<file path="src/rtl/mem_arb_pkg.sv">
// ============================================================
// Package : mem_arb_pkg
// Shared encodings and helpers for the cache/memory arbiter.
// Rev     : 1.0
// ============================================================
`default_nettype none

package mem_arb_pkg;

  typedef enum logic [1:0] {
    IDLE  = 2'd0,
    ADDR  = 2'd1,
    WDATA = 2'd2,
    RDATA = 2'd3
  } arb_state_t;

  localparam logic OWN_IC = 1'b0;
  localparam logic OWN_DC = 1'b1;

  // Minimum width able to index n beats; never narrower than one bit.
  function automatic int clog2_w(input int n);
    int w;
    w = 1;
    while ((1 << w) < n) w = w + 1;
    return w;
  endfunction

endpackage

`default_nettype wire

</file>
<file path="src/rtl/mem_arb_picker.sv">
// ============================================================
// Module : mem_arb_picker
// Chooses icache or dcache for the next memory transaction.
// ARB_RR_EN defined: round-robin on ties; else dcache priority.
// Rev    : 1.0
// ============================================================
`default_nettype none

module mem_arb_picker
  import mem_arb_pkg::*;
(
`ifdef ARB_RR_EN
  input  logic clk,
  input  logic reset,
`endif
  input  logic grant_en,
  input  logic ic_valid,
  input  logic dc_valid,
  output logic grant_ic,
  output logic grant_dc
);

  logic w_win_dc;

`ifdef ARB_RR_EN
  // Pointer names the requester preferred on the next tie.
  logic r_rr_ptr;

  assign w_win_dc = dc_valid && (!ic_valid || (r_rr_ptr == OWN_DC));

  always_ff @(posedge clk) begin
    if (!reset) begin
      r_rr_ptr <= OWN_IC;
    end else if (grant_ic) begin
      r_rr_ptr <= OWN_DC;
    end else if (grant_dc) begin
      r_rr_ptr <= OWN_IC;
    end
  end
`else
  assign w_win_dc = dc_valid;
`endif

  assign grant_dc = grant_en && w_win_dc;
  assign grant_ic = grant_en && ic_valid && !w_win_dc;

endmodule

`default_nettype wire

</file>
<file path="src/rtl/cache_mem_arbiter.sv">
// ============================================================
// Module : cache_mem_arbiter
// Shares one memory port between icache refills and dcache
// refills/writebacks, one BEATS-long transaction at a time.
// Build option: ARB_RR_EN selects round-robin arbitration.
// Rev    : 1.0
// ============================================================
`default_nettype none

module cache_mem_arbiter
  import mem_arb_pkg::*;
#(
  parameter int ADDR_W = 32,
  parameter int DATA_W = 32,
  parameter int BEATS  = 4
) (
  input  logic              clk,
  input  logic              reset,
  input  logic              ic_req_valid,
  input  logic [ADDR_W-1:0] ic_req_addr,
  output logic              ic_req_ready,
  output logic              ic_resp_valid,
  output logic              ic_resp_last,
  input  logic              dc_req_valid,
  input  logic              dc_req_rw,
  input  logic [ADDR_W-1:0] dc_req_addr,
  output logic              dc_req_ready,
  input  logic [DATA_W-1:0] dc_wdata,
  input  logic              dc_wdata_valid,
  output logic              dc_wdata_ready,
  output logic              dc_resp_valid,
  output logic              dc_resp_last,
  output logic [DATA_W-1:0] resp_data,
  output logic              mem_req_valid,
  output logic              mem_req_rw,
  output logic [ADDR_W-1:0] mem_req_addr,
  input  logic              mem_req_ready,
  output logic [DATA_W-1:0] mem_wdata,
  output logic              mem_wdata_valid,
  input  logic              mem_wdata_ready,
  input  logic              mem_resp_valid,
  input  logic [DATA_W-1:0] mem_resp_data,
  output logic              busy
);

  localparam int               CNT_W       = clog2_w(BEATS);
  localparam logic [CNT_W-1:0] C_LAST_BEAT = CNT_W'(BEATS - 1);

  arb_state_t        r_state;
  arb_state_t        w_state_nxt;
  logic [ADDR_W-1:0] r_addr;
  logic              r_rw;
  logic              r_owner;
  logic [CNT_W-1:0]  r_cnt;

  logic w_grant_en;
  logic w_grant_ic;
  logic w_grant_dc;
  logic w_addr_done;
  logic w_wbeat;
  logic w_rbeat;
  logic w_last;

  mem_arb_picker u_picker (
`ifdef ARB_RR_EN
    .clk      (clk),
    .reset    (reset),
`endif
    .grant_en (w_grant_en),
    .ic_valid (ic_req_valid),
    .dc_valid (dc_req_valid),
    .grant_ic (w_grant_ic),
    .grant_dc (w_grant_dc)
  );

  // Handshakes are masked while reset is low so nothing is accepted on a reset edge.
  assign w_grant_en  = reset && (r_state == IDLE);
  assign w_addr_done = reset && (r_state == ADDR) && mem_req_ready;
  assign w_wbeat     = reset && (r_state == WDATA) && dc_wdata_valid && mem_wdata_ready;
  assign w_rbeat     = reset && (r_state == RDATA) && mem_resp_valid;
  assign w_last      = (r_cnt == C_LAST_BEAT);

  always_ff @(posedge clk) begin
    if (!reset) begin
      r_state <= IDLE;
    end else begin
      r_state <= w_state_nxt;
    end
  end

  always_comb begin
    w_state_nxt = r_state;
    case (r_state)
      IDLE:    if (w_grant_ic || w_grant_dc) w_state_nxt = ADDR;
      ADDR:    if (w_addr_done) w_state_nxt = r_rw ? WDATA : RDATA;
      WDATA:   if (w_wbeat && w_last) w_state_nxt = IDLE;
      RDATA:   if (w_rbeat && w_last) w_state_nxt = IDLE;
      default: w_state_nxt = IDLE;
    endcase
  end

  always_ff @(posedge clk) begin
    if (!reset) begin
      r_addr  <= '0;
      r_rw    <= 1'b0;
      r_owner <= OWN_IC;
      r_cnt   <= '0;
    end else begin
      if (w_grant_dc) begin
        r_addr  <= dc_req_addr;
        r_rw    <= dc_req_rw;
        r_owner <= OWN_DC;
      end else if (w_grant_ic) begin
        r_addr  <= ic_req_addr;
        r_rw    <= 1'b0;
        r_owner <= OWN_IC;
      end
      if (w_addr_done) begin
        r_cnt <= '0;
      end else if (w_wbeat || w_rbeat) begin
        r_cnt <= w_last ? '0 : r_cnt + 1'b1;
      end
    end
  end

  assign ic_req_ready    = w_grant_ic;
  assign dc_req_ready    = w_grant_dc;

  assign mem_req_valid   = reset && (r_state == ADDR);
  assign mem_req_rw      = r_rw;
  assign mem_req_addr    = r_addr;

  // Write beats pass straight through; the dcache is the only possible writer.
  assign mem_wdata       = dc_wdata;
  assign mem_wdata_valid = reset && (r_state == WDATA) && dc_wdata_valid;
  assign dc_wdata_ready  = reset && (r_state == WDATA) && mem_wdata_ready;

  assign ic_resp_valid   = w_rbeat && (r_owner == OWN_IC);
  assign ic_resp_last    = ic_resp_valid && w_last;
  assign dc_resp_valid   = w_rbeat && (r_owner == OWN_DC);
  assign dc_resp_last    = dc_resp_valid && w_last;
  assign resp_data       = mem_resp_data;

  assign busy            = (r_state != IDLE);

endmodule

`default_nettype wire
</file>
<file path="config.mk">
export PLATFORM = ihp-sg13g2
export DESIGN_NAME = cache_mem_arbiter
export DESIGN_NICKNAME = d
export VERILOG_FILES = /design/src/rtl/mem_arb_pkg.sv /design/src/rtl/mem_arb_picker.sv /design/src/rtl/cache_mem_arbiter.sv
export SDC_FILE = /design/constraint.sdc
export NUM_CORES = 1
export LEC_CHECK = 0
export ABC_AREA = 0
export BUFFER_PORTS_ARGS = -buffer_cell sg13g2_buf_2
export CORE_ASPECT_RATIO = 1.5
export CORE_MARGIN = 20
export CORE_UTILIZATION = 40
export CTS_CLUSTER_DIAMETER = 40
export DETAILED_ROUTE_END_ITERATION = 12
export PLACE_DENSITY_LB_ADDON = 0.15
export SYNTH_ARGS = -nofsm -noshare
export SYNTH_HDL_FRONTEND = slang
export SYNTH_SLANG_ARGS = --single-unit
</file>
<file path="constraint.sdc">
create_clock -name clk -period 1.25 [get_ports clk]
set_clock_uncertainty 0.15 [all_clocks]
set_input_delay 0.1875 -clock clk [delete_from_list [all_inputs] [get_ports clk]]
set_output_delay 0.1875 -clock clk [all_outputs]
set_load 0.02 [all_outputs]
</file>
; ---- After elaboration in Yosys (flattened, before gate mapping)
; Cells that the tools add are included.
[word_totals]
output_inout_bits = 107
reg_bits = 38
elab_cells = 54
inputBits = 137
[classes]
bitwise = 2
muxes = 12
n_addsub = 1
n_reduce_logical = 26
eq_ne = 8
[op_table]
columns = op, count
row1 = 32-bit two-way mux, 2
row2 = 1-bit logical AND, 18
row3 = 2-bit two-way mux, 5
row4 = 2-bit one-hot mux with 4 select lines, 1
row5 = 2-bit == test (second input constant), 3
row6 = 1-bit two-way mux, 4
row7 = 2-bit by 1-bit != test with 1-bit output (second input constant), 2
row8 = 2-bit != test (second input constant), 2
row9 = 4-bit AND reduction, 1
row10 = 2-bit nonzero test, 2
row11 = 2-bit by 1-bit adder with 2-bit output (second input constant), 1
row12 = 2-bit by 1-bit == test with 1-bit output (second input constant), 1
row13 = 2-bit logical NOT, 1
row14 = 1-bit logical OR, 2
row15 = 1-bit NOT, 2
row16 = 2-bit OR reduction, 1
row17 = 1-bit logical NOT, 1

; ---- Logic depth before layout (Yosys ltp)
; Gate-level depths: netlist of run 1.
[depth]
ltp_word = 7
depth_mapped = 8
mapped_depth_nobuf = 5

; ---- Cells and area by module
; Synthesis of run 1 repeated with hierarchy kept, for this count alone.
[hier_totals]
cells_unflattened = 291
area_unflattened_um2 = 4443.4
[by_module_without_submodules]
columns = mod, cells_per_inst, instances, area_each_um2, seq_area_each_um2
row1 = cache_mem_arbiter, 288, 1, 4414.4, 1861.6
row2 = mem_arb_picker, 3, 1, 29.0, 0.0

; ---- Least setup slack after synthesis of run 1
; No wires, ideal clock.
[synth_path]
kind = input to output
start = in reset
end = out dc_resp_last
path_stages = 4
required_ns = 0.912
setup_slack_ns = 0.105
arrival_time_ns = 0.807
path_buffers = 1
path_cell_list = buf_1 > nand2_1 > or2_1 > nor3_1
[synth_between]
elab_chain_len = 4
[synth_rtl]
columns = item, line_no
row1 = start: declaration, cache_mem_arbiter.sv:18  ; input logic reset,
row2 = 1-bit logical AND (2 in series), cache_mem_arbiter.sv:80  ; assign w_rbeat = reset && (r_state == RDATA) && mem_resp_valid;
row3 = 1-bit logical AND, cache_mem_arbiter.sv:140  ; assign dc_resp_valid = w_rbeat && (r_owner == OWN_DC);
row4 = 1-bit logical AND, cache_mem_arbiter.sv:141  ; assign dc_resp_last = dc_resp_valid && w_last;
row5 = end: declaration, cache_mem_arbiter.sv:32  ; output logic dc_resp_last,
; No other way between the ends.

; ---- Final worst setup path of run 1
[layout_path]
start = reg r_state[0]
end = out ic_resp_last
[layout_between]
elab_chain_len = 5
[layout_rtl]
columns = item, line_no
row1 = start: declaration, cache_mem_arbiter.sv:49  ; arb_state_t r_state;
row2 = start signal: assignment, cache_mem_arbiter.sv:87  ; r_state <= w_state_nxt;
row3 = 2-bit == test, cache_mem_arbiter.sv:80
row4 = 1-bit logical AND (2 in series), cache_mem_arbiter.sv:80
row5 = 1-bit logical AND, cache_mem_arbiter.sv:138  ; assign ic_resp_valid = w_rbeat && (r_owner == OWN_IC);
row6 = 1-bit logical AND, cache_mem_arbiter.sv:139  ; assign ic_resp_last = ic_resp_valid && w_last;
row7 = end: declaration, cache_mem_arbiter.sv:23  ; output logic ic_resp_last,
; No other way between the ends.

==> results of run 1 <==
-- synthesized netlist by cell type --
cell type,count,area [um2]
mux2_1,2,36.3
nand2b_1,2,18.1
nand2_1,7,50.8
tiehi,1,7.26
or2_1,2,18.1
buf_4,5,72.6
o21ai_1,63,572
a21o_1,32,406
nand4_1,2,21.8
nor2b_1,1,9.07
buf_2,7,63.5
nand3b_1,2,25.4
nor2_2,1,10.9
a21oi_1,37,336
nor3_1,3,27.2
inv_1,7,38.1
nand3_1,5,45.4
nor2_1,6,43.5
dfrbpq_1,38,1860
buf_1,76,552
and2_1,4,36.3
xnor2_1,1,14.5
-- timing repair --
item,4_1_cts,5_1_grt
setup buffers,3,10
hold buffers,1,11
setup endpoints to repair,7,15
resized for setup,9,14
pin swaps,6,5
hold endpoints to repair,1,11
-- critical path, stage by stage, from the launching register on --
cell and delay (ns):
dfrbpq_2 0.21, buf_8 0.08, nand2_2 0.04, or2_2 0.16
nor3_2 0.07, buf_2 0.12
-- registers in the layout (all words and copies together) (netlist names) --
signal / flops
mem_req_rw: 1
r_state: 2
r_owner: 1
mem_req_addr: 32
r_cnt: 2
-- per-layer routing --
metal | global-route usage [%] | part of all wire (%) | up-vias
Metal2 | 19.5 | 59 | 972
Metal3 | 9.69 | 39 | 51
Metal1 | - | - | 1249
Metal5 | 0 | 0 | -
Metal4 | 0.402 | 2.2 | 0
-- layout make-up --
cell class,instances,area [um2],area share (%)
tie,38,276,4.76
sequential,38,1870,32.2
inverter,7,39.9,0.689
clock buffer,9,131,2.25
clock inverter,2,10.9,0.188
multi-input combinational,170,1700,29.4
timing repair buffer,179,1770,30.5
-- worst max path at each step --
stage,endpoint,cells after the start,start,slack [ns]
5_1_grt,ic_resp_last,5,r_state[0]$_SDFFE_PN0P_,-0.08
3_5_place_dp,mem_req_addr[23]$_SDFFE_PN0P_,7,reset,0.02
2_1_floorplan,dc_resp_last,4,reset,0.11
3_3_place_gp,mem_req_addr[4]$_SDFFE_PN0P_,6,r_state[1]$_SDFFE_PN0P_,0.05
4_1_cts,mem_req_valid,5,r_state[0]$_SDFFE_PN0P_,-0.001
6_report,ic_resp_last,5,r_state[0]$_SDFFE_PN0P_,0.003
-- per-stage QoR --
step	cells	total power, mW	setup TNS [ns]	setup WS [ns]	utilization [%]
after floorplan	341	2.25	0	0.105	-
after global placement	408	2.40	0	0.0493	51.4
after detailed placement	408	2.40	0	0.0245	51.4
after CTS	423	2.98	-0.00125	-0.00125	53.8
after global routing	443	3.13	-0.649	-0.0808	57.0
final	443	3.00	0	0.00261	57.0
-- placed cells by master (no fill, tap or decap), types with 2 or more instances in the layout --
cell type      instances
mux2_1                 2
tiehi                 38
and2_1                 4
nor3_2                 2
nand2b_1               2
buf_2                120
inv_1                  8
dlygate4sd3_1         12
nand2_1                6
a21o_1                32
buf_1                 36
nor2_2                 3
nand3b_1               2
nand3_1                5
a21oi_1               37
dfrbpq_1              36
nand4_1                2
buf_4                 13
o21ai_1               63
buf_8                  7
nor2_1                 4
dfrbpq_2               2
-- kinds of logic (layout without fill, tap and decap cells) --
kind of cell | Yosys count | in the layout | share of synthesized area, %
AO/OA/AOI/OAI | 132 | 132 | 30.8
buffers and inverters | 95 | 197 | 17.0
flip-flops | 38 | 38 | 43.6
AND/OR/NAND/NOR | 35 | 35 | 7.19
multiplexers | 2 | 2 | 0.851
other | 1 | 38 | 0.170
XOR/XNOR | 1 | 1 | 0.340
-- report_power, final --
group	internal [mW]	switching, mW
clock network	0.269	0.282
registers	1.79	0.0388
logic	0.305	0.319
total	2.36	0.640
==> flow_metrics.tcl, run 1 <==
set metrics [dict create \
    finalCriticalPeriod_ns 1.25 \
    timing.final.crit_share_pct 99.8 \
    nWellTaps 0 \
    n_antenna_cell 0 \
    dpl.hpwl_um 8750 \
    first_iter_violations 143 \
    finalSetupViolCount 0 \
    globalRouteOverflowTotal 0 \
    syn2layout_area_growth_pct 35.8 \
    design_area_mm2 0.00579 \
    tightest_slew_ns 0.182 \
    synth_seq_cells 38 \
    dr_wl_metal3_um 4210 \
    firstDrtPassIters 4 \
    total_leakage_power_nw 309 \
    clock_path_buffers 2 \
    viasPerCell 5.13 \
    dieArea_mm2 0.0207 \
    min_to "mem_req_addr[31]$_SDFFE_PN0P_" \
    fp.dieW_um 124 \
    hp-class "input port to flip-flop" \
    fp.coreArea_mm2 0.0102 \
    wl_um 10800 \
    clock-sinks 38 \
    reg2reg_slack_ns 0.04 \
    r2r_start "r_state[0]$_SDFFE_PN0P_" \
    ys_seq_area_share_pct 43.6 \
    status "complete, no violations" \
    rsz0062_at_grt "yes" \
    r2r.worst_path.cells 7 \
    vias 2272 \
    crit_type "flip-flop to primary output" \
    whs_ns 0.0152 \
    dr_wl_metal4_um 236 \
    yosysWarnings 1 \
    drive_gt1_share_pct 34.1 \
    synthesis.area_mm2 0.00427 \
    start_util_pct 42.0 \
    cp_max_fo 6 \
    antenna_found_initial 0 \
    worstPathArrival_ns 0.91 \
    rows 32 \
    drv_slew 0 \
    die_h_um 166 \
    wl_per_cell_um 24.5 \
    port_buffers 115 \
    ant_nets 0 \
    synth_cells 304 \
    max_freq_ghz 0.802 \
    maxSlewHeadroom_pct 92.8 \
    gr-usage-all-layers_pct 7.08 \
    critPathCaptureType "primary output" \
    cts_inserted_buffers 9 \
    drv_fanout 0 \
    path_clk_slew_ns 0.04 \
    drt-metal2-wl_um 6400 \
    start_kind "flip-flop" \
    placed_cell_area_mm2 0.00523 \
    place_congestion 0.554 \
    hold_path.startpoint "dc_req_addr[31]" \
    num-fill-cells 595 \
    cp.required_ns 0.91 \
    r2r_end "mem_req_addr[1]$_SDFFE_PN0P_" \
    grt_first_pass_wirelength_um 15900 \
    grt_pass1_vias 2363 \
    clockRootBuffer "buf_4" \
    maxCapViolCount 0 \
    htree_num_levels 3 \
    hold_path_depth 3 \
    hold_viol 0 \
    fin_nets 580 \
    drc 0 \
    clk_latency_ns 0.22 \
    ir_worst_vdd_mv 4.59 \
    num_io_pins 244 \
    powerDensity_mw_per_mm2 518 \
    cts_tree "built" \
    avgSynthCellArea_um2 14.0 \
    grt_max_degree 9 \
    ys_types 22 \
]
No activity file was read; power rests on OpenSTA's default activity.
==> run 2: changes to the inputs <==
--- a/config.mk
+++ b/config.mk
@@ -10,6 +10,7 @@
 export CORE_ASPECT_RATIO = 1.5
 export CORE_MARGIN = 20
 export CORE_UTILIZATION = 40
+export CTS_BUF_LIST = sg13g2_buf_8
 export CTS_CLUSTER_DIAMETER = 40
 export DETAILED_ROUTE_END_ITERATION = 12
 export PLACE_DENSITY_LB_ADDON = 0.15
==> run 2 against run 1 <==
Sequential power is essentially flat; combinational power shrank 6.9%; sequential cell count is the same; hold slack gained 0.030 ns; critical path depth is the same; count of clock-buffer cells in the layout is the same; highest routed layer unchanged; via count shrank 1.6%; non-clock buffer count shrank 17; critical endpoint is now mem_req_valid; cell count shrank 3.8%; fmax grew 4.4%.
==> flow_metrics.tcl, run 2 (synthesis results as in run 1) <==
set metrics [dict create \
    clock_path_buffers 2 \
    fin_nets 563 \
    fp.coreArea_mm2 0.0102 \
    hp-class "input port to flip-flop" \
    wl_per_cell_um 25.2 \
    worstPathArrival_ns 0.86 \
    maxCapViolCount 0 \
    first_iter_violations 128 \
    rows 32 \
    fp.dieW_um 124 \
    hold_path_depth 3 \
    viasPerCell 5.25 \
    grt_pass1_vias 2356 \
    ant_nets 0 \
    maxSlewHeadroom_pct 92.7 \
    wl_um 10800 \
    rsz0062_at_grt "yes" \
    finalSetupViolCount 0 \
    path_clk_slew_ns 0.03 \
    final_common_cell "buf_2" \
    drive_gt1_share_pct 33.1 \
    tightest_slew_ns 0.184 \
    drv_fanout 0 \
    place_congestion 0.554 \
    hold_viol 0 \
    ir_worst_vdd_mv 3.92 \
    num_io_pins 244 \
    cts_tree "built" \
    nWellTaps 0 \
    htree_num_levels 3 \
    whs_ns 0.0452 \
    vias 2235 \
    grt_max_degree 9 \
    dpl.hpwl_um 8750 \
    globalRouteOverflowTotal 0 \
    fin_ws_ns 0.0556 \
    drv_slew 0 \
    clk_latency_ns 0.17 \
    status "complete, no violations" \
    cp.required_ns 0.91 \
    start_kind "flip-flop" \
    finalCriticalPeriod_ns 1.19 \
    cp_max_fo 7 \
    syn2layout_area_growth_pct 30.3 \
    gr-usage-all-layers_pct 7.03 \
    drc 0 \
    placed_cell_area_mm2 0.00523 \
    antenna_found_initial 0 \
    n_antenna_cell 0 \
    max_freq_ghz 0.837 \
    cts_inserted_buffers 9 \
    total_leakage_power_nw 315 \
    grt_first_pass_wirelength_um 15900 \
    crit_type "flip-flop to primary output" \
    preCtsSetupSlack_ns 0.0245 \
    clockRootBuffer "buf_8" \
    firstDrtPassIters 4 \
    dieArea_mm2 0.0207 \
    r2r.worst_path.cells 7 \
    die_h_um 166 \
    critPathCaptureType "primary output" \
    largest_reg_flops 32 \
    port_buffers 115 \
    start_util_pct 42.0 \
    clock-sinks 38 \
    timing.final.crit_share_pct 95.6 \
    final_cell_mix "120 x buf_2, 63 x o21ai_1, 38 x tiehi" \
    design_area_mm2 0.00556 \
    powerDensity_mw_per_mm2 588 \
]
## run 2: cell type report
cell class | instances | area, um2
multi-input cells | 170 | 1690
flip-flops and latches | 38 | 1860
fillers | 628 | 4600
repair buffers | 162 | 1460
tie cells | 38 | 276
clock buffers | 9 | 212
clock inverters | 2 | 10.9
inverters | 7 | 38.1
## run 2: worst paths after layout
path	from	end	slack, ns
max reg2reg	r_state[0]$_SDFFE_PN0P_	mem_req_addr[23]$_SDFFE_PN0P_	0.06
max	r_state[0]$_SDFFE_PN0P_	mem_req_valid	0.06
min	dc_req_rw	mem_req_rw$_SDFFE_PN0P_	0.05
min reg2reg	mem_req_rw$_SDFFE_PN0P_	mem_req_rw$_SDFFE_PN0P_	0.19
## run 2: critical path: stages (launching register included)
cell and delay, ns:
dfrbpq_2 0.20, buf_8 0.08, buf_1 0.09, nor2b_2 0.12, and2_1 0.12, buf_8 0.08
## run 2: through the flow
| stage | cells | total power [mW] | utilization (%) | TNS (ns) |
|---|---|---|---|---|
| floorplan | 341 | 2.25 | - | 0 |
| global placement | 408 | 2.40 | 51.4 | 0 |
| detailed placement | 408 | 2.40 | 51.4 | 0 |
| CTS | 419 | 3.28 | 53.9 | -0.000103 |
| global route | 426 | 3.40 | 54.7 | -0.0987 |
| finish | 426 | 3.27 | 54.7 | 0 |
## run 2: timing repair
action | CTS | global route
cloned | 0 | 0
pin swaps | 3 | 4
setup endpoints to repair | 4 | 25
hold buffers | 0 | 0
gates resized for setup | 4 | 5
setup buffers | 0 | 7
## run 2: metal layers
| layer | GRT usage [%] | up-vias | routed length, um |
|---|---|---|---|
| Metal5 | 0 | - | 0 |
| Metal4 | 0.402 | 0 | 179 |
| Metal3 | 9.99 | 48 | 4260 |
| Metal2 | 18.9 | 971 | 6310 |
| Metal1 | - | 1216 | - |
## run 2: report_power, final
part	internal, mW	switching [mW]	total, mW
combinational	0.270	0.313	0.582
clock	0.532	0.325	0.858
sequential	1.79	0.0387	1.83
==> run 3: changes to the inputs <==
--- a/config.mk
+++ b/config.mk
@@ -13,7 +13,7 @@
 export CTS_BUF_LIST = sg13g2_buf_8
 export CTS_CLUSTER_DIAMETER = 40
 export DETAILED_ROUTE_END_ITERATION = 12
-export PLACE_DENSITY_LB_ADDON = 0.15
+export PLACE_DENSITY = 0.81
 export SYNTH_ARGS = -nofsm -noshare
 export SYNTH_HDL_FRONTEND = slang
 export SYNTH_SLANG_ARGS = --single-unit
==> run 3 against run 2 <==
Power rose by 0.43%; register-to-register slack improved by 0.05 ns; combinational power up 2%; wire length grew 2.0%.
==> flow_metrics.tcl, run 3 (synthesis results as in run 1) <==
set metrics [dict create \
    timing.final.crit_share_pct 96.8 \
    total_leakage_power_nw 317 \
    powerDensity_mw_per_mm2 585 \
    tightest_slew_ns 0.163 \
    whs_ns 0.0437 \
    max_freq_ghz 0.827 \
    rsz0062_at_grt "yes" \
    worstPathArrival_ns 0.87 \
    port_buffers 115 \
    total_power_mw 3.28 \
    nWellTaps 0 \
    ir_worst_vdd_mv 7.29 \
    cp.required_ns 0.91 \
    die_h_um 166 \
    viasPerCell 5.50 \
    first_iter_violations 155 \
    clock_path_buffers 2 \
    grt_first_pass_wirelength_um 15900 \
    path_clk_slew_ns 0.03 \
    maxSlewHeadroom_pct 93.5 \
    drc 0 \
    cp_max_fo 5 \
    final_cells 429 \
    clock-sinks 38 \
    drive_gt1_share_pct 35.2 \
    grt_max_degree 9 \
    place_inst 412 \
    syn2layout_area_growth_pct 31.6 \
    start_kind "flip-flop" \
    intPower_mw 2.60 \
    firstDrtPassIters 4 \
    wl_um 11000 \
    fin_nets 566 \
    clk_latency_ns 0.17 \
    dieArea_mm2 0.0207 \
    vias 2359 \
    maxCapViolCount 0 \
    fin_ws_ns 0.0403 \
    finalCriticalPeriod_ns 1.21 \
    drv_fanout 0 \
    globalRouteOverflowTotal 0 \
    gr-usage-all-layers_pct 7.04 \
    clockRootBuffer "buf_8" \
    n_antenna_cell 0 \
    cts_inserted_buffers 9 \
    finalSetupTns_ns 0 \
    fp.coreArea_mm2 0.0102 \
    preCtsSetupSlack_ns 0.0125 \
    num_io_pins 244 \
    fp.dieW_um 124 \
    holdBufCountCts 0 \
    seq_power_share_pct 55.7 \
    htree_num_levels 3 \
    switching_share_pct 20.9 \
    finalSetupViolCount 0 \
    hold_viol 0 \
    pwr-share-clk_pct 26.3 \
    status "complete, no violations" \
    hp-class "input port to flip-flop" \
    dpl.hpwl_um 9080 \
    start_util_pct 42.0 \
    largest_reg_flops 32 \
    critPathCaptureType "primary output" \
    ant_nets 0 \
    final_common_cell "buf_2" \
    place_congestion 0.533 \
    antenna_found_initial 0 \
    crit_type "flip-flop to primary output" \
    drv_slew 0 \
    wl_per_cell_um 25.6 \
    final_cell_mix "123 x buf_2, 63 x o21ai_1, 38 x tiehi" \
    grt_pass1_vias 2300 \
    power_switching_mw 0.686 \
    rows 32 \
    combPwrFrac_pct 18.0 \
    cts_tree "built" \
]
==> run 3: per-stage QoR <==
stage          instance area (um2)  util [%]
6_report                      5610      55.2
5_1_grt                       5610      55.2
4_1_cts                       5530      54.5
3_5_place_dp                  5270      51.8
3_3_place_gp                  5270      51.8
2_1_floorplan                 4530         -
==> run 3: worst paths after layout <==
path	to	slack, ns	depth (start not counted)	start
worst max-delay path	dc_resp_valid	0.04	6	r_state[0]$_SDFFE_PN0P_
worst min-delay path	mem_req_rw$_SDFFE_PN0P_	0.04	3	dc_req_rw
worst max register to register	mem_req_addr[28]$_SDFFE_PN0P_	0.11	7	r_state[0]$_SDFFE_PN0P_
worst min register to register	mem_req_rw$_SDFFE_PN0P_	0.17	2	mem_req_rw$_SDFFE_PN0P_
==> run 3: power by group through the flow <==
stage	Combinational, mW	Sequential, mW	Clock [mW]
3_5_place_dp	0.566	1.84	0
2_1_floorplan	0.361	1.89	0
5_1_grt	0.647	1.84	0.934
3_3_place_gp	0.554	1.84	0
4_1_cts	0.577	1.83	0.889
6_report	0.592	1.83	0.864
==> run 3: metal layers <==
metal   track usage, %  wire length, um
Metal5               0                0
Metal2            20.6             6620
Metal4           0.290              442
Metal3            8.75             3910
==> run 3: final cells by class <==
cell class	instances	area, um2
Clock buffer	9	212
Clock inverter	2	10.9
Fill cell	601	4550
Inverter	7	39.9
Multi-Input combinational cell	170	1700
Sequential cell	38	1870
Tie cell	38	276
Timing Repair Buffer	165	1510
==> run 3: timing repair <==
action,4_1_cts,5_1_grt
cloned,0,0
endpoints found under the hold margin,0,0
setup buffers,3,3
pin swaps,2,5
gates resized for setup,4,12
endpoints found under the setup margin,6,18
==> run 3: worst max-delay path, stage by stage, from the launching register on <==
cell	delay [ns]
dfrbpq_2	0.20
buf_8	0.08
nand2_2	0.04
or2_1	0.14
buf_1	0.08
nor2_1	0.05
buf_2	0.11
